File: src/rtl/vx_issue_ibuf_sb.sv
`default_nettype none
// vx_issue_ibuf_sb: per-warp instruction buffers, register scoreboard and round-robin issue.
// Optional performance counters are enabled by defining ISSUE_PERF_EN.
module vx_issue_ibuf_sb #(
    parameter int NUM_WARPS    = 4,
    parameter int IBUF_DEPTH   = 2,
    parameter int NUM_REGS     = 32,
    parameter int NUM_CHANNELS = 3,
    parameter int DATA_W       = 64,
    localparam int WID_W = (NUM_WARPS > 1) ? $clog2(NUM_WARPS) : 1,
    localparam int RID_W = $clog2(NUM_REGS),
    localparam int CH_W  = (NUM_CHANNELS > 1) ? $clog2(NUM_CHANNELS) : 1
) (
    input  logic                    clk,
    input  logic                    reset_n,
    input  logic                    decode_valid,
    input  logic [WID_W-1:0]        decode_wid,
    input  logic [CH_W-1:0]         decode_ch,
    input  logic                    decode_wb,
    input  logic [2:0]              decode_used_rs,
    input  logic [RID_W-1:0]        decode_rd,
    input  logic [RID_W-1:0]        decode_rs1,
    input  logic [RID_W-1:0]        decode_rs2,
    input  logic [RID_W-1:0]        decode_rs3,
    input  logic [DATA_W-1:0]       decode_data,
    output logic                    decode_ready,
    input  logic                    writeback_valid,
    input  logic [WID_W-1:0]        writeback_wid,
    input  logic [RID_W-1:0]        writeback_rd,
    input  logic                    writeback_eop,
    output logic [NUM_CHANNELS-1:0] dispatch_valid,
    output logic [WID_W-1:0]        dispatch_wid,
    output logic                    dispatch_wb,
    output logic [RID_W-1:0]        dispatch_rd,
    output logic [DATA_W-1:0]       dispatch_data,
    input  logic [NUM_CHANNELS-1:0] dispatch_ready
`ifdef ISSUE_PERF_EN
    ,
    output logic [31:0]             perf_sb_stall,
    output logic [31:0]             perf_ibuf_full
`endif
);

    localparam int PTR_W = $clog2(IBUF_DEPTH);
    localparam int CNT_W = PTR_W + 1;
    localparam logic [0:0] ST_IDLE  = 1'b0;
    localparam logic [0:0] ST_OFFER = 1'b1;

    logic [CH_W-1:0]   ch_q   [NUM_WARPS][IBUF_DEPTH];
    logic              wb_q   [NUM_WARPS][IBUF_DEPTH];
    logic [2:0]        used_q [NUM_WARPS][IBUF_DEPTH];
    logic [RID_W-1:0]  rd_q   [NUM_WARPS][IBUF_DEPTH];
    logic [RID_W-1:0]  rs1_q  [NUM_WARPS][IBUF_DEPTH];
    logic [RID_W-1:0]  rs2_q  [NUM_WARPS][IBUF_DEPTH];
    logic [RID_W-1:0]  rs3_q  [NUM_WARPS][IBUF_DEPTH];
    logic [DATA_W-1:0] data_q [NUM_WARPS][IBUF_DEPTH];

    logic [PTR_W-1:0]    rptr_q [NUM_WARPS];
    logic [PTR_W-1:0]    wptr_q [NUM_WARPS];
    logic [CNT_W-1:0]    cnt_q  [NUM_WARPS];
    logic [NUM_REGS-1:0] busy_q [NUM_WARPS];
    logic [0:0]          state_q;
    logic [WID_W-1:0]    sel_q;
    logic [WID_W-1:0]    last_q;

    logic [CH_W-1:0]   h_ch   [NUM_WARPS];
    logic              h_wb   [NUM_WARPS];
    logic [RID_W-1:0]  h_rd   [NUM_WARPS];
    logic [DATA_W-1:0] h_data [NUM_WARPS];
    logic [NUM_WARPS-1:0] w_elig;
    logic [NUM_WARPS-1:0] w_nonempty;
    logic              w_pick_vld;
    logic [WID_W-1:0]  w_pick_wid;
    logic [WID_W-1:0]  w_idx;
    logic              w_cur_vld;
    logic [WID_W-1:0]  w_cur_wid;
    logic              w_fire;
    logic              w_push;
    logic              w_set;
    logic              w_clr;

    // A head is eligible only when none of its sources and, for writers, its destination is pending.
    always_comb begin
        for (int w = 0; w < NUM_WARPS; w++) begin
            h_ch[w]       = ch_q[w][rptr_q[w]];
            h_wb[w]       = wb_q[w][rptr_q[w]];
            h_rd[w]       = rd_q[w][rptr_q[w]];
            h_data[w]     = data_q[w][rptr_q[w]];
            w_nonempty[w] = (cnt_q[w] != '0);
            w_elig[w]     = w_nonempty[w]
                && !(used_q[w][rptr_q[w]][0] && busy_q[w][rs1_q[w][rptr_q[w]]])
                && !(used_q[w][rptr_q[w]][1] && busy_q[w][rs2_q[w][rptr_q[w]]])
                && !(used_q[w][rptr_q[w]][2] && busy_q[w][rs3_q[w][rptr_q[w]]])
                && !(h_wb[w] && busy_q[w][h_rd[w]]);
        end
    end

    always_comb begin
        w_pick_vld = 1'b0;
        w_pick_wid = '0;
        w_idx      = '0;
        for (int i = 0; i < NUM_WARPS; i++) begin
            w_idx = WID_W'((int'(last_q) + 1 + i) % NUM_WARPS);
            if (!w_pick_vld && w_elig[w_idx]) begin
                w_pick_vld = 1'b1;
                w_pick_wid = w_idx;
            end
        end
    end

    // A pending offer stays locked to its warp until it fires.
    assign w_cur_vld = (state_q == ST_OFFER) ? 1'b1  : w_pick_vld;
    assign w_cur_wid = (state_q == ST_OFFER) ? sel_q : w_pick_wid;

    assign dispatch_valid = w_cur_vld ? (NUM_CHANNELS'(1) << h_ch[w_cur_wid]) : '0;
    assign dispatch_wid   = w_cur_vld ? w_cur_wid         : '0;
    assign dispatch_wb    = w_cur_vld ? h_wb[w_cur_wid]   : 1'b0;
    assign dispatch_rd    = w_cur_vld ? h_rd[w_cur_wid]   : '0;
    assign dispatch_data  = w_cur_vld ? h_data[w_cur_wid] : '0;

    assign w_fire       = |(dispatch_valid & dispatch_ready);
    assign decode_ready = (cnt_q[decode_wid] < CNT_W'(IBUF_DEPTH));
    assign w_push       = decode_valid && decode_ready;
    assign w_set        = w_fire && h_wb[w_cur_wid] && (h_rd[w_cur_wid] != '0);
    assign w_clr        = writeback_valid && writeback_eop;

    always_ff @(posedge clk) begin
        if (w_push) begin
            ch_q[decode_wid][wptr_q[decode_wid]]   <= decode_ch;
            wb_q[decode_wid][wptr_q[decode_wid]]   <= decode_wb;
            used_q[decode_wid][wptr_q[decode_wid]] <= decode_used_rs;
            rd_q[decode_wid][wptr_q[decode_wid]]   <= decode_rd;
            rs1_q[decode_wid][wptr_q[decode_wid]]  <= decode_rs1;
            rs2_q[decode_wid][wptr_q[decode_wid]]  <= decode_rs2;
            rs3_q[decode_wid][wptr_q[decode_wid]]  <= decode_rs3;
            data_q[decode_wid][wptr_q[decode_wid]] <= decode_data;
        end
    end

    always_ff @(posedge clk or negedge reset_n) begin
        if (!reset_n) begin
            for (int w = 0; w < NUM_WARPS; w++) begin
                rptr_q[w] <= '0;
                wptr_q[w] <= '0;
                cnt_q[w]  <= '0;
                busy_q[w] <= '0;
            end
            state_q <= ST_IDLE;
            sel_q   <= '0;
            last_q  <= WID_W'(NUM_WARPS - 1);
        end else begin
            for (int w = 0; w < NUM_WARPS; w++) begin
                if (w_push && (decode_wid == WID_W'(w)))
                    wptr_q[w] <= wptr_q[w] + PTR_W'(1);
                if (w_fire && (w_cur_wid == WID_W'(w)))
                    rptr_q[w] <= rptr_q[w] + PTR_W'(1);
                case ({w_push && (decode_wid == WID_W'(w)), w_fire && (w_cur_wid == WID_W'(w))})
                    2'b10:   cnt_q[w] <= cnt_q[w] + CNT_W'(1);
                    2'b01:   cnt_q[w] <= cnt_q[w] - CNT_W'(1);
                    default: cnt_q[w] <= cnt_q[w];
                endcase
            end
            if (w_set)
                busy_q[w_cur_wid][h_rd[w_cur_wid]] <= 1'b1;
            if (w_clr)
                busy_q[writeback_wid][writeback_rd] <= 1'b0;
            if (w_cur_vld && !w_fire) begin
                state_q <= ST_OFFER;
                sel_q   <= w_cur_wid;
            end else begin
                state_q <= ST_IDLE;
            end
            if (w_fire)
                last_q <= w_cur_wid;
        end
    end

    a_no_set_clr_same: assert property (@(posedge clk) disable iff (!reset_n)
        !(w_set && w_clr && (w_cur_wid == writeback_wid) && (h_rd[w_cur_wid] == writeback_rd)));
    a_clr_only_busy: assert property (@(posedge clk) disable iff (!reset_n)
        w_clr |-> busy_q[writeback_wid][writeback_rd]);

`ifdef ISSUE_PERF_EN
    logic [31:0] perf_sb_stall_q;
    logic [31:0] perf_ibuf_full_q;

    always_ff @(posedge clk or negedge reset_n) begin
        if (!reset_n) begin
            perf_sb_stall_q  <= '0;
            perf_ibuf_full_q <= '0;
        end else begin
            if ((|w_nonempty) && !(|w_elig) && (perf_sb_stall_q != '1))
                perf_sb_stall_q <= perf_sb_stall_q + 32'd1;
            if (decode_valid && !decode_ready && (perf_ibuf_full_q != '1))
                perf_ibuf_full_q <= perf_ibuf_full_q + 32'd1;
        end
    end

    assign perf_sb_stall  = perf_sb_stall_q;
    assign perf_ibuf_full = perf_ibuf_full_q;
`endif

endmodule
`default_nettype wire

File: config.mk
export PLATFORM = asap7
export DESIGN_NAME = vx_issue_ibuf_sb
export DESIGN_NICKNAME = d
export VERILOG_FILES = /design/src/rtl/vx_issue_ibuf_sb.sv
export SDC_FILE = /design/constraint.sdc
export NUM_CORES = 1
export LEC_CHECK = 0
export BUFFER_PORTS_ARGS = -buffer_cell BUFx2_ASAP7_75t_R
export CORE_AREA = 1 1 43.7 43.9
export CORNER = BC
export DETAILED_ROUTE_END_ITERATION = 8
export DIE_AREA = 0 0 44.7 44.9
export PLACE_DENSITY_LB_ADDON = 0.25
export SKIP_CTS_REPAIR_TIMING = 1
export SYNTH_ARGS = -nofsm -noshare
export SYNTH_HDL_FRONTEND = slang
export SYNTH_SLANG_ARGS = --single-unit
export TNS_END_PERCENT = 5
File: constraint.sdc
# times in ps, capacitances in fF
create_clock -name clk -period 450 [get_ports clk]
set_input_delay 22.5 -clock clk [delete_from_list [all_inputs] [get_ports clk]]
set_output_delay 22.5 -clock clk [all_outputs]
set_load 0.5 [all_outputs]
After elaboration in Yosys (flattened, before gate mapping)
Memory sizes are Yosys's and may differ from the RTL's.
Cells that the tools add are included.
Storage, ports and cells
  input bits: 107
  logic and storage cells: 395
  register bits after elaboration: 149
  memories kept: 8
  output and inout bits: 76
  RAM bits: 720
Operators by class
  magnitude comparators: 36
  equality and inequality tests: 14
  shifts and indexed selects: 1
  add/sub/neg operators: 20
  muxes and demuxes: 200
  reduce and logical (&&, ||, !) cells: 85
  bitwise operators: 12
Memory list
  data_q: depth 4, bits a word 128, read ports 4, clocked after memory_dff 0, wr ports 1, RTL line 56  | logic [DATA_W-1:0] data_q [NUM_WARPS][IBUF_DEPTH];
  rd_q: depth 4, bits a word 10, read ports 4, clocked after memory_dff 0, wr ports 1, RTL line 52  | logic [RID_W-1:0] rd_q [NUM_WARPS][IBUF_DEPTH];
  rs1_q: depth 4, bits a word 10, read ports 4, clocked after memory_dff 0, wr ports 1, RTL line 53  | logic [RID_W-1:0] rs1_q [NUM_WARPS][IBUF_DEPTH];
  rs2_q: depth 4, bits a word 10, read ports 4, clocked after memory_dff 0, wr ports 1, RTL line 54  | logic [RID_W-1:0] rs2_q [NUM_WARPS][IBUF_DEPTH];
  rs3_q: depth 4, bits a word 10, read ports 4, clocked after memory_dff 0, wr ports 1, RTL line 55  | logic [RID_W-1:0] rs3_q [NUM_WARPS][IBUF_DEPTH];
  used_q: depth 4, bits a word 6, read ports 4, clocked after memory_dff 0, wr ports 1, RTL line 51  | logic [2:0] used_q [NUM_WARPS][IBUF_DEPTH];
  2 more memories
Operator list (count)
  $mux W64: 16
  $mux W128: 3
  $mux W5: 52
  $and A128 B128 Y128: 1
  $bmux W64 S2: 1
  $demux W32 S2: 2
  $not A128 Y128: 1
  $or A128 B128 Y128: 1
  $lt A5 B6 Y1 const B: 18
  $bmux W1 S5: 16
  $demux W64 S1: 1
  $mux W32: 2
  $logic_and A1 B1 Y1: 53
  $mux W2: 24
  $mux W1: 47
  $mux W3: 14
  $logic_not A1 Y1: 20
  $eq A2 B2 Y1 const B: 8
  $pmux W2 S2: 4
  $reduce_bool A2 Y1: 8
  $bmux W1 S2: 6
  $eq A2 B1 Y1 const B: 6
  $lt A2 B3 Y1 const B: 4
  $add A2 B1 Y2 const B: 5
  26 further kinds: 55

Depth between registers and ports, before layout
Gate-level depths: netlist of run 1.
  depth in word-level cells: 39
  mapped depth: 24
  gate-level depth less buffers: 18

Worst setup path after synthesis of run 1
Ideal clock, no wire load.
  path kind: register to register
  from: register rptr_q[3] (netlist bit)
  to: register cnt_q[7] (netlist bit)
  data required time: 435.2 ps
  slack: -59.8 ps
  buffers on the path: 3
  clock period less this slack: 509.8 ps
  setup time: 14.8 ps
  arrival: 495.0 ps
  stages on the path, launching flop included: 21
  cell sequence: DFFASRHQNx1 -> BUFx6f -> NAND2x2 -> OAI21x1 -> BUFx3 -> AO21x1 -> OAI21x1 -> AOI221x1 -> AO221x1 -> AND4x2 -> AO32x1 -> AO221x1 -> OR5x1 -> OA211x2 -> OA221x2 -> AO32x2 -> AND5x1 -> AO21x2 -> BUFx6f -> OAI21x1 -> AND3x2
On the way
  cells in the longest elaborated chain, start to end: 36
  elaborated cells on any way between the ends: 80
  those cells by class: eq/ne (2); shift (1); mux (52); bitwise (3); reduce/logical (22)
RTL lines
  start, declared: RTL line 58  | logic [PTR_W-1:0] rptr_q [NUM_WARPS];
  start signal, assigned by index: RTL line 156  | rptr_q[w] <= rptr_q[w] + PTR_W'(1);
  $not A1 Y2 (implied by the code) *
  $mux W5 (implied by the code) (3 in series): RTL line 91  | && !(used_q[w][rptr_q[w]][0] && busy_q[w][rs1_q[w][rptr_q[w]]])
  $bmux W1 S5: RTL line 91
  $mux W1 (implied by the code): RTL line 91
  $logic_and A1 B1 Y1: RTL line 91
  $logic_not A1 Y1: RTL line 91
  $logic_and A1 B1 Y1: RTL line 91
  $logic_and A1 B1 Y1: RTL line 92  | && !(used_q[w][rptr_q[w]][1] && busy_q[w][rs2_q[w][rptr_q[w]]])
  [... 17 more ...]
  $mux W2 (implied by the code) (2 in series): RTL line 115  | assign dispatch_valid = w_cur_vld ? (NUM_CHANNELS'(1) << h_ch[w_cur_wid]) : '0;
  $shl A1 B2 Y3: RTL line 115
  $mux W3: RTL line 115
  $and A3 B3 Y3: RTL line 121  | assign w_fire = |(dispatch_valid & dispatch_ready);
  $reduce_or A3 Y1: RTL line 121
  $logic_and A1 B1 Y1 *: RTL line 157  | case ({w_push && (decode_wid == WID_W'(w)), w_fire && (w_cur_wid == WID_W'(w))})
  $eq A2 B1 Y1 or $eq A2 B2 Y1 (tied branches): RTL line 157
  $pmux W2 S2 or $reduce_bool A2 Y1 (tied branches)
  end signal, assigned by index: RTL line 158  | 2'b10: cnt_q[w] <= cnt_q[w] + CNT_W'(1);
  end signal, assigned by index: RTL line 159  | 2'b01: cnt_q[w] <= cnt_q[w] - CNT_W'(1);
  end signal, assigned by index: RTL line 160  | default: cnt_q[w] <= cnt_q[w];
  end, declared: RTL line 60  | logic [CNT_W-1:0] cnt_q [NUM_WARPS];
Every way passes the cells marked *; elsewhere a longest branch is shown, timed or not. The select of a mux whose other input is x is not followed.
A chain may end at the register's enable or synchronous reset.

Worst setup path after layout of run 1
  from: register rptr_q[0] (netlist bit)
  to: output dispatch_data[20]
On the way
  cells in the longest elaborated chain, start to end: 30
  elaborated cells on any way between the ends: 71
  those cells by class: mux (51); bitwise (2); reduce/logical (18)
RTL lines
  $not A1 Y2 (implied by the code) *
  $mux W5 (implied by the code) (3 in series): RTL line 91
  $bmux W1 S5: RTL line 91
  $mux W1 (implied by the code): RTL line 91
  $logic_and A1 B1 Y1: RTL line 91
  $logic_not A1 Y1: RTL line 91
  $logic_and A1 B1 Y1: RTL line 91
  $logic_and A1 B1 Y1: RTL line 92
  [... 11 more ...]
  $logic_not A1 Y1: RTL line 104  | if (!w_pick_vld && w_elig[w_idx]) begin
  $logic_and A1 B1 Y1: RTL line 104
  $mux W2: RTL line 104
  $mux W2: RTL line 113  | assign w_cur_wid = (state_q == ST_OFFER) ? sel_q : w_pick_wid;
  $not A2 Y3 (implied by the code): RTL line 119  | assign dispatch_data = w_cur_vld ? h_data[w_cur_wid] : '0;
  $bmux W64 S2: RTL line 119
  $mux W64 (implied by the code) (2 in series): RTL line 119
  $mux W64 *: RTL line 119
  end, declared: RTL line 35  | output logic [DATA_W-1:0] dispatch_data,
Marks and branches as above.

==> flow_summary.toml, run 1 <==
[global_route]
grt_pass1_wl_mm = 31.60
overflow = 0
grt_usage_pct = 12.76
grt_pass1_vias = 50160
grt_max_degree = 95

[detailed_routing]
drt_wl_total_mm = 22.98
drt_pass1_iterations = 5
ant_nets = 0
wl_m4_mm = 2.901
wl_m2_mm = 8.340
routed_via_density = 8.267
detail_route.wl_per_cell_um = 3.103
m3_length_mm = 11.22
num_vias = 61220
drc = 0
drtIter0Drc = 1608

[sta]
setup_viol = 216
finalWorstSetupSlack_ps = -177.7
worst_pin_slew_ps = 314.9
whs_ps = -4.686
fmax_ghz = 1.593
final_hold_viol_count = 11
relSlewSlack_pct = 1.587
fin_skew_ps = 15.21
slew_viol_final = 0
rsz0062_at_grt = "true"
post-route-min-period_ps = 627.7
period_share_pct = 139.5

[finish]
multi_input_area_um2 = 400.0
drive_above_1_share_pct = 38.49
fill_cells = 9204
fin_nets = 7077
diodes = 0
regArea_um2 = 266.4
area_growth_pct = 18.67

[floorplanning]
fp-row-count = 158
die-height_um = 44.90
coreArea_um2 = 1820
die_w_um = 44.70
die-area_um2 = 2007
ioPinCount = 183
start_util_pct = 39.81

[synthesis]
yosys_warnings = 1
yosysTopAreaCell = "DFFHQNx1"
yosysMostFrequentCell = "AO21x1"
yosysUniqueCellTypes = 53
syn_avg_cell_area_um2 = 0.1235
yosysSeqAreaShare_pct = 36.78
yosys.area.top_type_share_pct = 28.98
netlist_top_cells_count = "1078 x AO21x1, 720 x DFFHQNx1, 558 x NOR2x1"
syn-cell-area_um2 = 724.4
synth_flop_cell = "DFFHQNx1"
yosys_register_bits = 869
syn_inst = 5867
synth.area.top_cells = "DFFHQNx1 29%, AO21x1 13%, DFFASRHQNx1 7.8%"
synthArstFlopShare_pct = 17.15

[clock_tree]
clkSlewWorstSetupHoldPaths_ps = 24
clockBufferDepth = 3
cts_made_buffers = 47
cts_tree = "done"
clk-insertion-delay-late_ps = 83
h-tree-depth = 2
cts.sinks = 869
cts_root_buf = "BUFx16f"

[worst_setup_path]
crit_start = "rptr_q[0]"
worstSetupEndpointType = "primary output"
slowest_delay_ps = 64
worstPathRequired_ps = 428
crit_chain = "BUFx10 -> BUFx6f -> NAND2x2 -> OAI21x1 -> BUFx6f -> AND2x2 -> OR3x1 -> AND5x1 -> OR3x1 -> OA221x2 -> AND3x4 -> AO221x1 -> AO21x2 -> OAI21x1 -> INVx4 -> BUFx12f -> BUFx6f -> OA211x2 -> INVx1 -> OA211x2 -> INVx1 -> OA211x2 -> BUFx2"
path_max_fanout = 23
cp_slowest_cell = "DFFASRHQNx1"
arrival_ps = 605
critPathBufInv = 9
reg2reg_from = "rptr_q[0]"
startpoint_type = "flop"
path_depth = 23
reg2reg_depth = 25
cp_top_family = "compound AO/OA/AOI/OAI gates"
crit_type = "flop to primary output"

[run_status]
violations = "hold timing, setup timing"
status = "finished with violations"

[placement]
hpwl_mm = 15.54
place_worst_setup_slack_ps = -95.25
numPortBuffers = 182
place_congestion = 0.6407

[flow_run]
cap_violations = 0

[min_path]
min_path_type = "input pin to flop"
hold_start = "decode_data[17]"
whs_path_depth = 5
cell families after synthesis:
family | after synthesis | synth area share (%)
AOI/OAI and AO/OA | 2261 | 33.61
and+or+nand+nor | 1725 | 21.14
buffers and inverters | 999 | 8.193
DFF | 869 | 36.78
xor gates and xnor gates | 12 | 0.2697
other | 1 | 0.006038
per-layer routing:
metal	share of wire, %	vias up	global-route usage, %
M1	-	22450	-
M4	13	382	3.209
M7	0.013	-	0
M5	2.2	14	1.906
M3	49	4268	26.33
M2	36	34100	30.53
M6	0.039	2	0
placed cells by master, fill, tap and decap left out, types with 50 or more instances in the layout:
cell type and count:
AND3x1 375, OA21x2 229, BUFx3 680, AND2x2 205
DFFHQNx1 720, BUFx6f 140, TIEHIx1 149, INVx1 532
OA22x2 191, AO21x1 1071, NOR2x1 553, DFFASRHQNx1 149
BUFx2 528, OR2x2 54, OA211x2 447, AOI21x1 64
OR3x1 74, BUFx24 50, NAND2x1 372
per-stage QoR:
| stage | hold slack, ps | cells | setup TNS, ps | instance area (µm²) | utilization (%) |
|---|---|---|---|---|---|
| finish | -4.686 | 7405 | -30538 | 859.7 | 47.24 |
| global route | -0.1822 | 7405 | -32516 | 859.7 | 47.24 |
| CTS | -55.23 | 7006 | -26311 | 826.9 | 45.44 |
| detailed placement | 38.77 | 6918 | -18698 | 798.1 | 43.85 |
| global placement | 38.68 | 6918 | -18135 | 798.1 | 43.85 |
| floorplan | -3.292 | 6015 | -11190 | 731.2 | - |
flip-flops by register name, summed over array words and instances (netlist names):
register  count
sel_q         2
rd_q         40
ch_q         16
wptr_q        4
rs3_q        40
rs1_q        40
cnt_q         8
state_q       1
rptr_q        4
last_q        2
wb_q          8
data_q      512
rs2_q        40
busy_q      128
used_q       24
path summary, 6_finish.rpt:
| kind | end | slack, ps |
|---|---|---|
| setup / recovery | dispatch_data[20] | -178 |
| hold / removal | data_q[3][81] | -5 |
| setup reg to reg | cnt_q[7] | -141 |
| hold reg to reg | rs2_q[3][4] | 39 |
| max in group asynchronous | busy_q[94] | 342 |
| min in group asynchronous | busy_q[77] | 2 |
worst reg2reg max path, stage by stage (launching register included):
cell and delay [ps]:
DFFASRHQNx1 64, BUFx10 30, BUFx6f 18, NAND2x2 10, OAI21x1 16, BUFx6f 19
AND2x2 14, OR3x1 20, AND5x1 19, OR3x1 22, OA221x2 28, OA211x2 32
OR2x2 21, OR5x1 31, OA211x2 32, OR2x6 23, INVx8 7, BUFx3 15
BUFx3 14, AO21x1 17, AOI21x1 20, BUFx3 22, OA21x2 28, BUFx3 21
OAI21x1 8, AND3x2 20
layout make-up:
| type | instances | share of cell area, % |
|---|---|---|
| Tie cell | 149 | 0.7581 |
| Multi-Input combinational cell | 3998 | 46.52 |
| Inverter | 540 | 2.781 |
| Tap cell | 396 | 1.343 |
| Timing Repair Buffer | 1364 | 14.24 |
| Sequential cell | 869 | 30.99 |
| Timing Repair inverter | 1 | 0.005088 |
| Clock buffer | 77 | 3.121 |
| Clock inverter | 11 | 0.2307 |
Power of run 1 is not shown: default switching activity piles up to over one toggle a cycle in this logic, so the estimate is an artifact.
==> inputs of run 2 (changes only) <==
Settings changed: SKIP_LAST_GASP set to 1.
==> run 2 against run 1 <==
  * The run still ends with hold timing, setup timing unresolved
  * Wire length hardly changed
  * Count of clock-buffer cells in the layout stayed put
  * Hold slack hardly changed
  * Global-route usage stayed put
  * Clock skew is 0.95 ps lower
  * Critical endpoint is now dispatch_valid[0]
  * Core utilization is 0.061 points lower
  * Sequential cell count stayed put
==> flow_summary.toml, run 2 (same netlist as run 1, synthesis figures left out) <==
[run_status]
status = "finished with violations"
violations = "hold timing, setup timing"

[clock_tree]
clkSlewWorstSetupHoldPaths_ps = 24
clk-insertion-delay-late_ps = 82
h-tree-depth = 2
cts_tree = "done"
cts.sinks = 869
cts_made_buffers = 47
clockBufferDepth = 3
cts_root_buf = "BUFx16f"

[finish]
largest_reg_flops = 512
stdcell_area_um2 = 858.6
final_common_cell = "AO21x1"
post-route-util_pct = 47.18
fill_cells = 9220
fin_nets = 7077
diodes = 0
drive_above_1_share_pct = 38.39
final_cell_mix = "1074 x AO21x1, 720 x DFFHQNx1, 672 x BUFx3"
area_growth_pct = 18.52
multi_input_area_um2 = 399.6
regArea_um2 = 266.4

[floorplanning]
die-height_um = 44.90
ioPinCount = 183
coreArea_um2 = 1820
die-area_um2 = 2007
fp-row-count = 158
start_util_pct = 39.81
die_w_um = 44.70

[placement]
place_area_um2 = 798.1
hpwl_mm = 15.54
place_congestion = 0.6407
numPortBuffers = 182

[worst_setup_path]
path_common_cell = "BUFx3"
worstSetupEndpointType = "primary output"
crit_type = "flop to primary output"
slowest_delay_ps = 64
path_max_fanout = 7
worstPathRequired_ps = 428
arrival_ps = 603
startpoint_type = "flop"
cp_slowest_cell = "DFFASRHQNx1"

[sta]
rsz0062_at_grt = "true"
post-route-min-period_ps = 625.9
period_share_pct = 139.1
whs_ps = -4.693
fin_skew_ps = 14.26
slew_viol_final = 0
fmax_ghz = 1.598
final_hold_viol_count = 10
worst_pin_slew_ps = 318.3
relSlewSlack_pct = 0.5425
setup_viol = 216
finalWorstSetupSlack_ps = -175.9

[global_route]
grt_pass1_wl_mm = 31.60
grt_pass1_vias = 50160
grt_max_degree = 95
grt_usage_pct = 12.76
overflow = 0

[flow_run]
cap_violations = 0

[detailed_routing]
wl_m4_mm = 2.860
ant_nets = 0
routed_via_density = 8.301
drt_pass1_iterations = 5
num_vias = 61470
m3_length_mm = 11.23
drt_wl_total_mm = 23.00
drc = 0
drtIter0Drc = 1587
detail_route.wl_per_cell_um = 3.106
wl_m2_mm = 8.388

[min_path]
min_path_type = "input pin to flop"
[run 2: layout make-up]
cell class | instances | share of cell area [%]
inverters | 540 | 2.783
repair buffers | 1364 | 14.18
repair inverters | 1 | 0.005095
clock inverters | 11 | 0.2310
flip-flops and latches | 869 | 31.03
clock buffers | 77 | 3.125
multi-input cells | 3998 | 46.54
tie cells | 149 | 0.7591
well taps | 396 | 1.345
[run 2: critical path: cells and delay by family (launching register included)]
family,cells,cell delay [ps]
compound gates,4,104
simple gates,11,197
buf+inv,10,154
flops,1,64
[run 2: routing by layer]
| metal | part of all wire [%] | global-route usage, % | up-vias |
|---|---|---|---|
| M1 | - | - | 22450 |
| M2 | 36 | 30.53 | 34270 |
| M3 | 49 | 26.33 | 4355 |
| M4 | 12 | 3.209 | 377 |
| M5 | 2.2 | 1.906 | 12 |
| M6 | 0.052 | 0 | 2 |
| M7 | 0.013 | 0 | - |
[run 2: through the flow]
step	TNS [ps]	setup WS (ps)	instances
3_5_place_dp	-18698	-95.25	6918
4_1_cts	-26311	-179.9	7006
2_1_floorplan	-11190	-58.28	6015
5_1_grt	-32896	-192.5	7405
6_report	-30571	-175.9	7405
3_3_place_gp	-18135	-93.67	6918
[run 2: final timing paths]
kind                                 startpoint           endpoint  slack [ps]  depth (start not counted)
worst max-delay path                  rptr_q[0]  dispatch_valid[0]        -176                         25
max in group asynchronous               reset_n         busy_q[94]         326                          6
worst min-delay path            decode_data[17]      data_q[3][81]          -5                          5
worst max register to register        rptr_q[0]           cnt_q[7]        -140                         25
worst min register to register      rs2_q[3][4]        rs2_q[3][4]          40                          1
min in group asynchronous               reset_n         busy_q[77]           2                          5
Power of run 2 is left out for the same reason.
==> inputs of run 3 (changes only) <==
Settings changed: CORE_AREA 1 1 43.7 43.9 to 1 1 50.3 50.5, DIE_AREA 0 0 44.7 44.9 to 0 0 51.3 51.5.
==> run 3 against run 2 <==
  * First-iteration DRC count decreased by 2.9%
  * Sequential share of layout area decreased by 0.35 points
  * Non-clock buffer count increased by 89
  * Via count increased by 1.7%
  * Global-route usage decreased by 2.1 points
  * Core utilization decreased by 11 points
  * Critical path depth decreased by 2
  * Critical path type unchanged
  * The run still ends with hold timing, setup timing unresolved
  * Highest routed layer unchanged
  * Largest cell class unchanged
==> flow_summary.toml, run 3 (same netlist as run 1, synthesis figures left out) <==
[run_status]
status = "finished with violations"
violations = "hold timing, setup timing"

[flow_run]
cap_violations = 0

[detailed_routing]
drt_wl_total_mm = 25.36
drc = 0
drtIter0Drc = 1541
drt_pass1_iterations = 4
num_vias = 62500
detail_route.wl_per_cell_um = 3.356
routed_via_density = 8.270
ant_nets = 0

[floorplanning]
coreArea_um2 = 2433
start_util_pct = 29.77
ioPinCount = 183
die_w_um = 51.30
die-height_um = 51.50
die-area_um2 = 2642
fp-row-count = 183

[sta]
whs_ps = -4.188
finalWorstSetupSlack_ps = -164.0
post-route-min-period_ps = 614.0
relSlewSlack_pct = 10.95
final_hold_viol_count = 3
worst_pin_slew_ps = 285.0
fin_skew_ps = 12.32
setup_viol = 216
slew_viol_final = 0
fmax_ghz = 1.629
rsz0062_at_grt = "true"
period_share_pct = 136.4
fin_tns_setup_ps = -27669

[clock_tree]
h-tree-depth = 2
clockBufferDepth = 3
cts_tree = "done"
clk-insertion-delay-late_ps = 83
cts_root_buf = "BUFx16f"
clkSlewWorstSetupHoldPaths_ps = 16
cts_made_buffers = 50
cts.sinks = 869

[min_path]
hold-path-endpoint = "rs3_q[1][0]"
min_path_type = "input pin to flop"
hold_start = "decode_rs3[0]"
whs_path_depth = 3

[finish]
area_growth_pct = 19.88
drive_above_1_share_pct = 39.24
largest_reg_flops = 512
fin_nets = 7169
final_cell_mix = "1074 x AO21x1, 720 x DFFHQNx1, 717 x BUFx3"
final_common_cell = "AO21x1"
diodes = 0

[worst_setup_path]
regToRegSetupSlack_ps = -130
worstSetupEndpointType = "primary output"
crit_type = "flop to primary output"
startpoint_type = "flop"
path_depth = 23
cp_top_family = "compound AO/OA/AOI/OAI gates"
reg2reg_from = "rptr_q[0]"
crit_chain = "BUFx6f -> BUFx6f -> BUFx6f -> BUFx3 -> AND2x2 -> AO21x2 -> AND2x2 -> AO33x2 -> OR3x1 -> AND3x4 -> AO221x1 -> AO21x2 -> OAI21x1 -> INVx4 -> BUFx12f -> BUFx6f -> BUFx4f -> OA211x2 -> INVx1 -> OA211x2 -> INVx1 -> OA211x2 -> BUFx2"
arrival_ps = 592
slowest_delay_ps = 43
path_common_cell = "BUFx6f"
reg2reg_to = "busy_q[97]"
cp_slowest_cell = "DFFASRHQNx1"
reg2reg_depth = 23
worstPathRequired_ps = 428
critPathBufInv = 11
path_max_fanout = 13

[global_route]
overflow = 0
grt_max_degree = 93
grt_pass1_wl_mm = 33.97
grt_pass1_vias = 50650
grt_usage_pct = 10.61

[placement]
hpwl_mm = 17.42
numPortBuffers = 182
place_congestion = 0.6342
[run 3: cell types whose count changed in the layout (fill, tap and decap cells not counted), sizes merged]
cell,change
BUF,+82
INV,+6
CKINVDC,+2
AO21,+1
[run 3: tightest hold or removal path, stage by stage]
cell and delay, ps:
BUFx2 10, BUFx2 27, AO21x1 24
[run 3: how the worst max path moves through the flow]
| stage | start | slack, ps | endpoint |
|---|---|---|---|
| after floorplan | rptr_q[3] | -58 | busy_q[65] |
| final | rptr_q[0] | -164 | dispatch_data[46] |
| after CTS | rptr_q[2] | -187 | dispatch_data[59] |
| after global placement | rptr_q[0] | -96 | busy_q[3] |
| after global routing | rptr_q[2] | -180 | dispatch_data[35] |
| after detailed placement | rptr_q[0] | -95 | busy_q[3] |
[run 3: cell type report]
type,count,area [µm²]
Clock buffer,70,24.86
Clock inverter,20,3.310
Fill cell,11630,1565
Inverter,540,23.88
Multi-Input combinational cell,3999,399.9
Sequential cell,869,266.4
Tap cell,458,13.36
Tie cell,149,6.517
Timing Repair Buffer,1453,130.2
[run 3: metal layers]
metal  up-vias  track usage (%)  wire length (µm)
M4         380            3.086              2823
M2       35290            25.48              9927
M5           9            1.871               506
M6           2                0                 7
M7           -                0                 1
M1       22630                -                 -
M3        4188            21.23             12100
[run 3: metrics by stage]
stage	hold WS, ps	setup WS (ps)	instances	cell area [µm²]	util [%]
floorplan	-3.292	-58.28	6015	731.2	-
global placement	38.76	-96.40	7039	804.4	33.06
detailed placement	38.65	-94.96	7040	804.6	33.07
CTS	-55.93	-186.8	7130	832.8	34.22
global route	-0.1283	-179.9	7558	868.5	35.69
finish	-4.188	-164.0	7558	868.5	35.69
Power of run 3 is left out for the same reason.
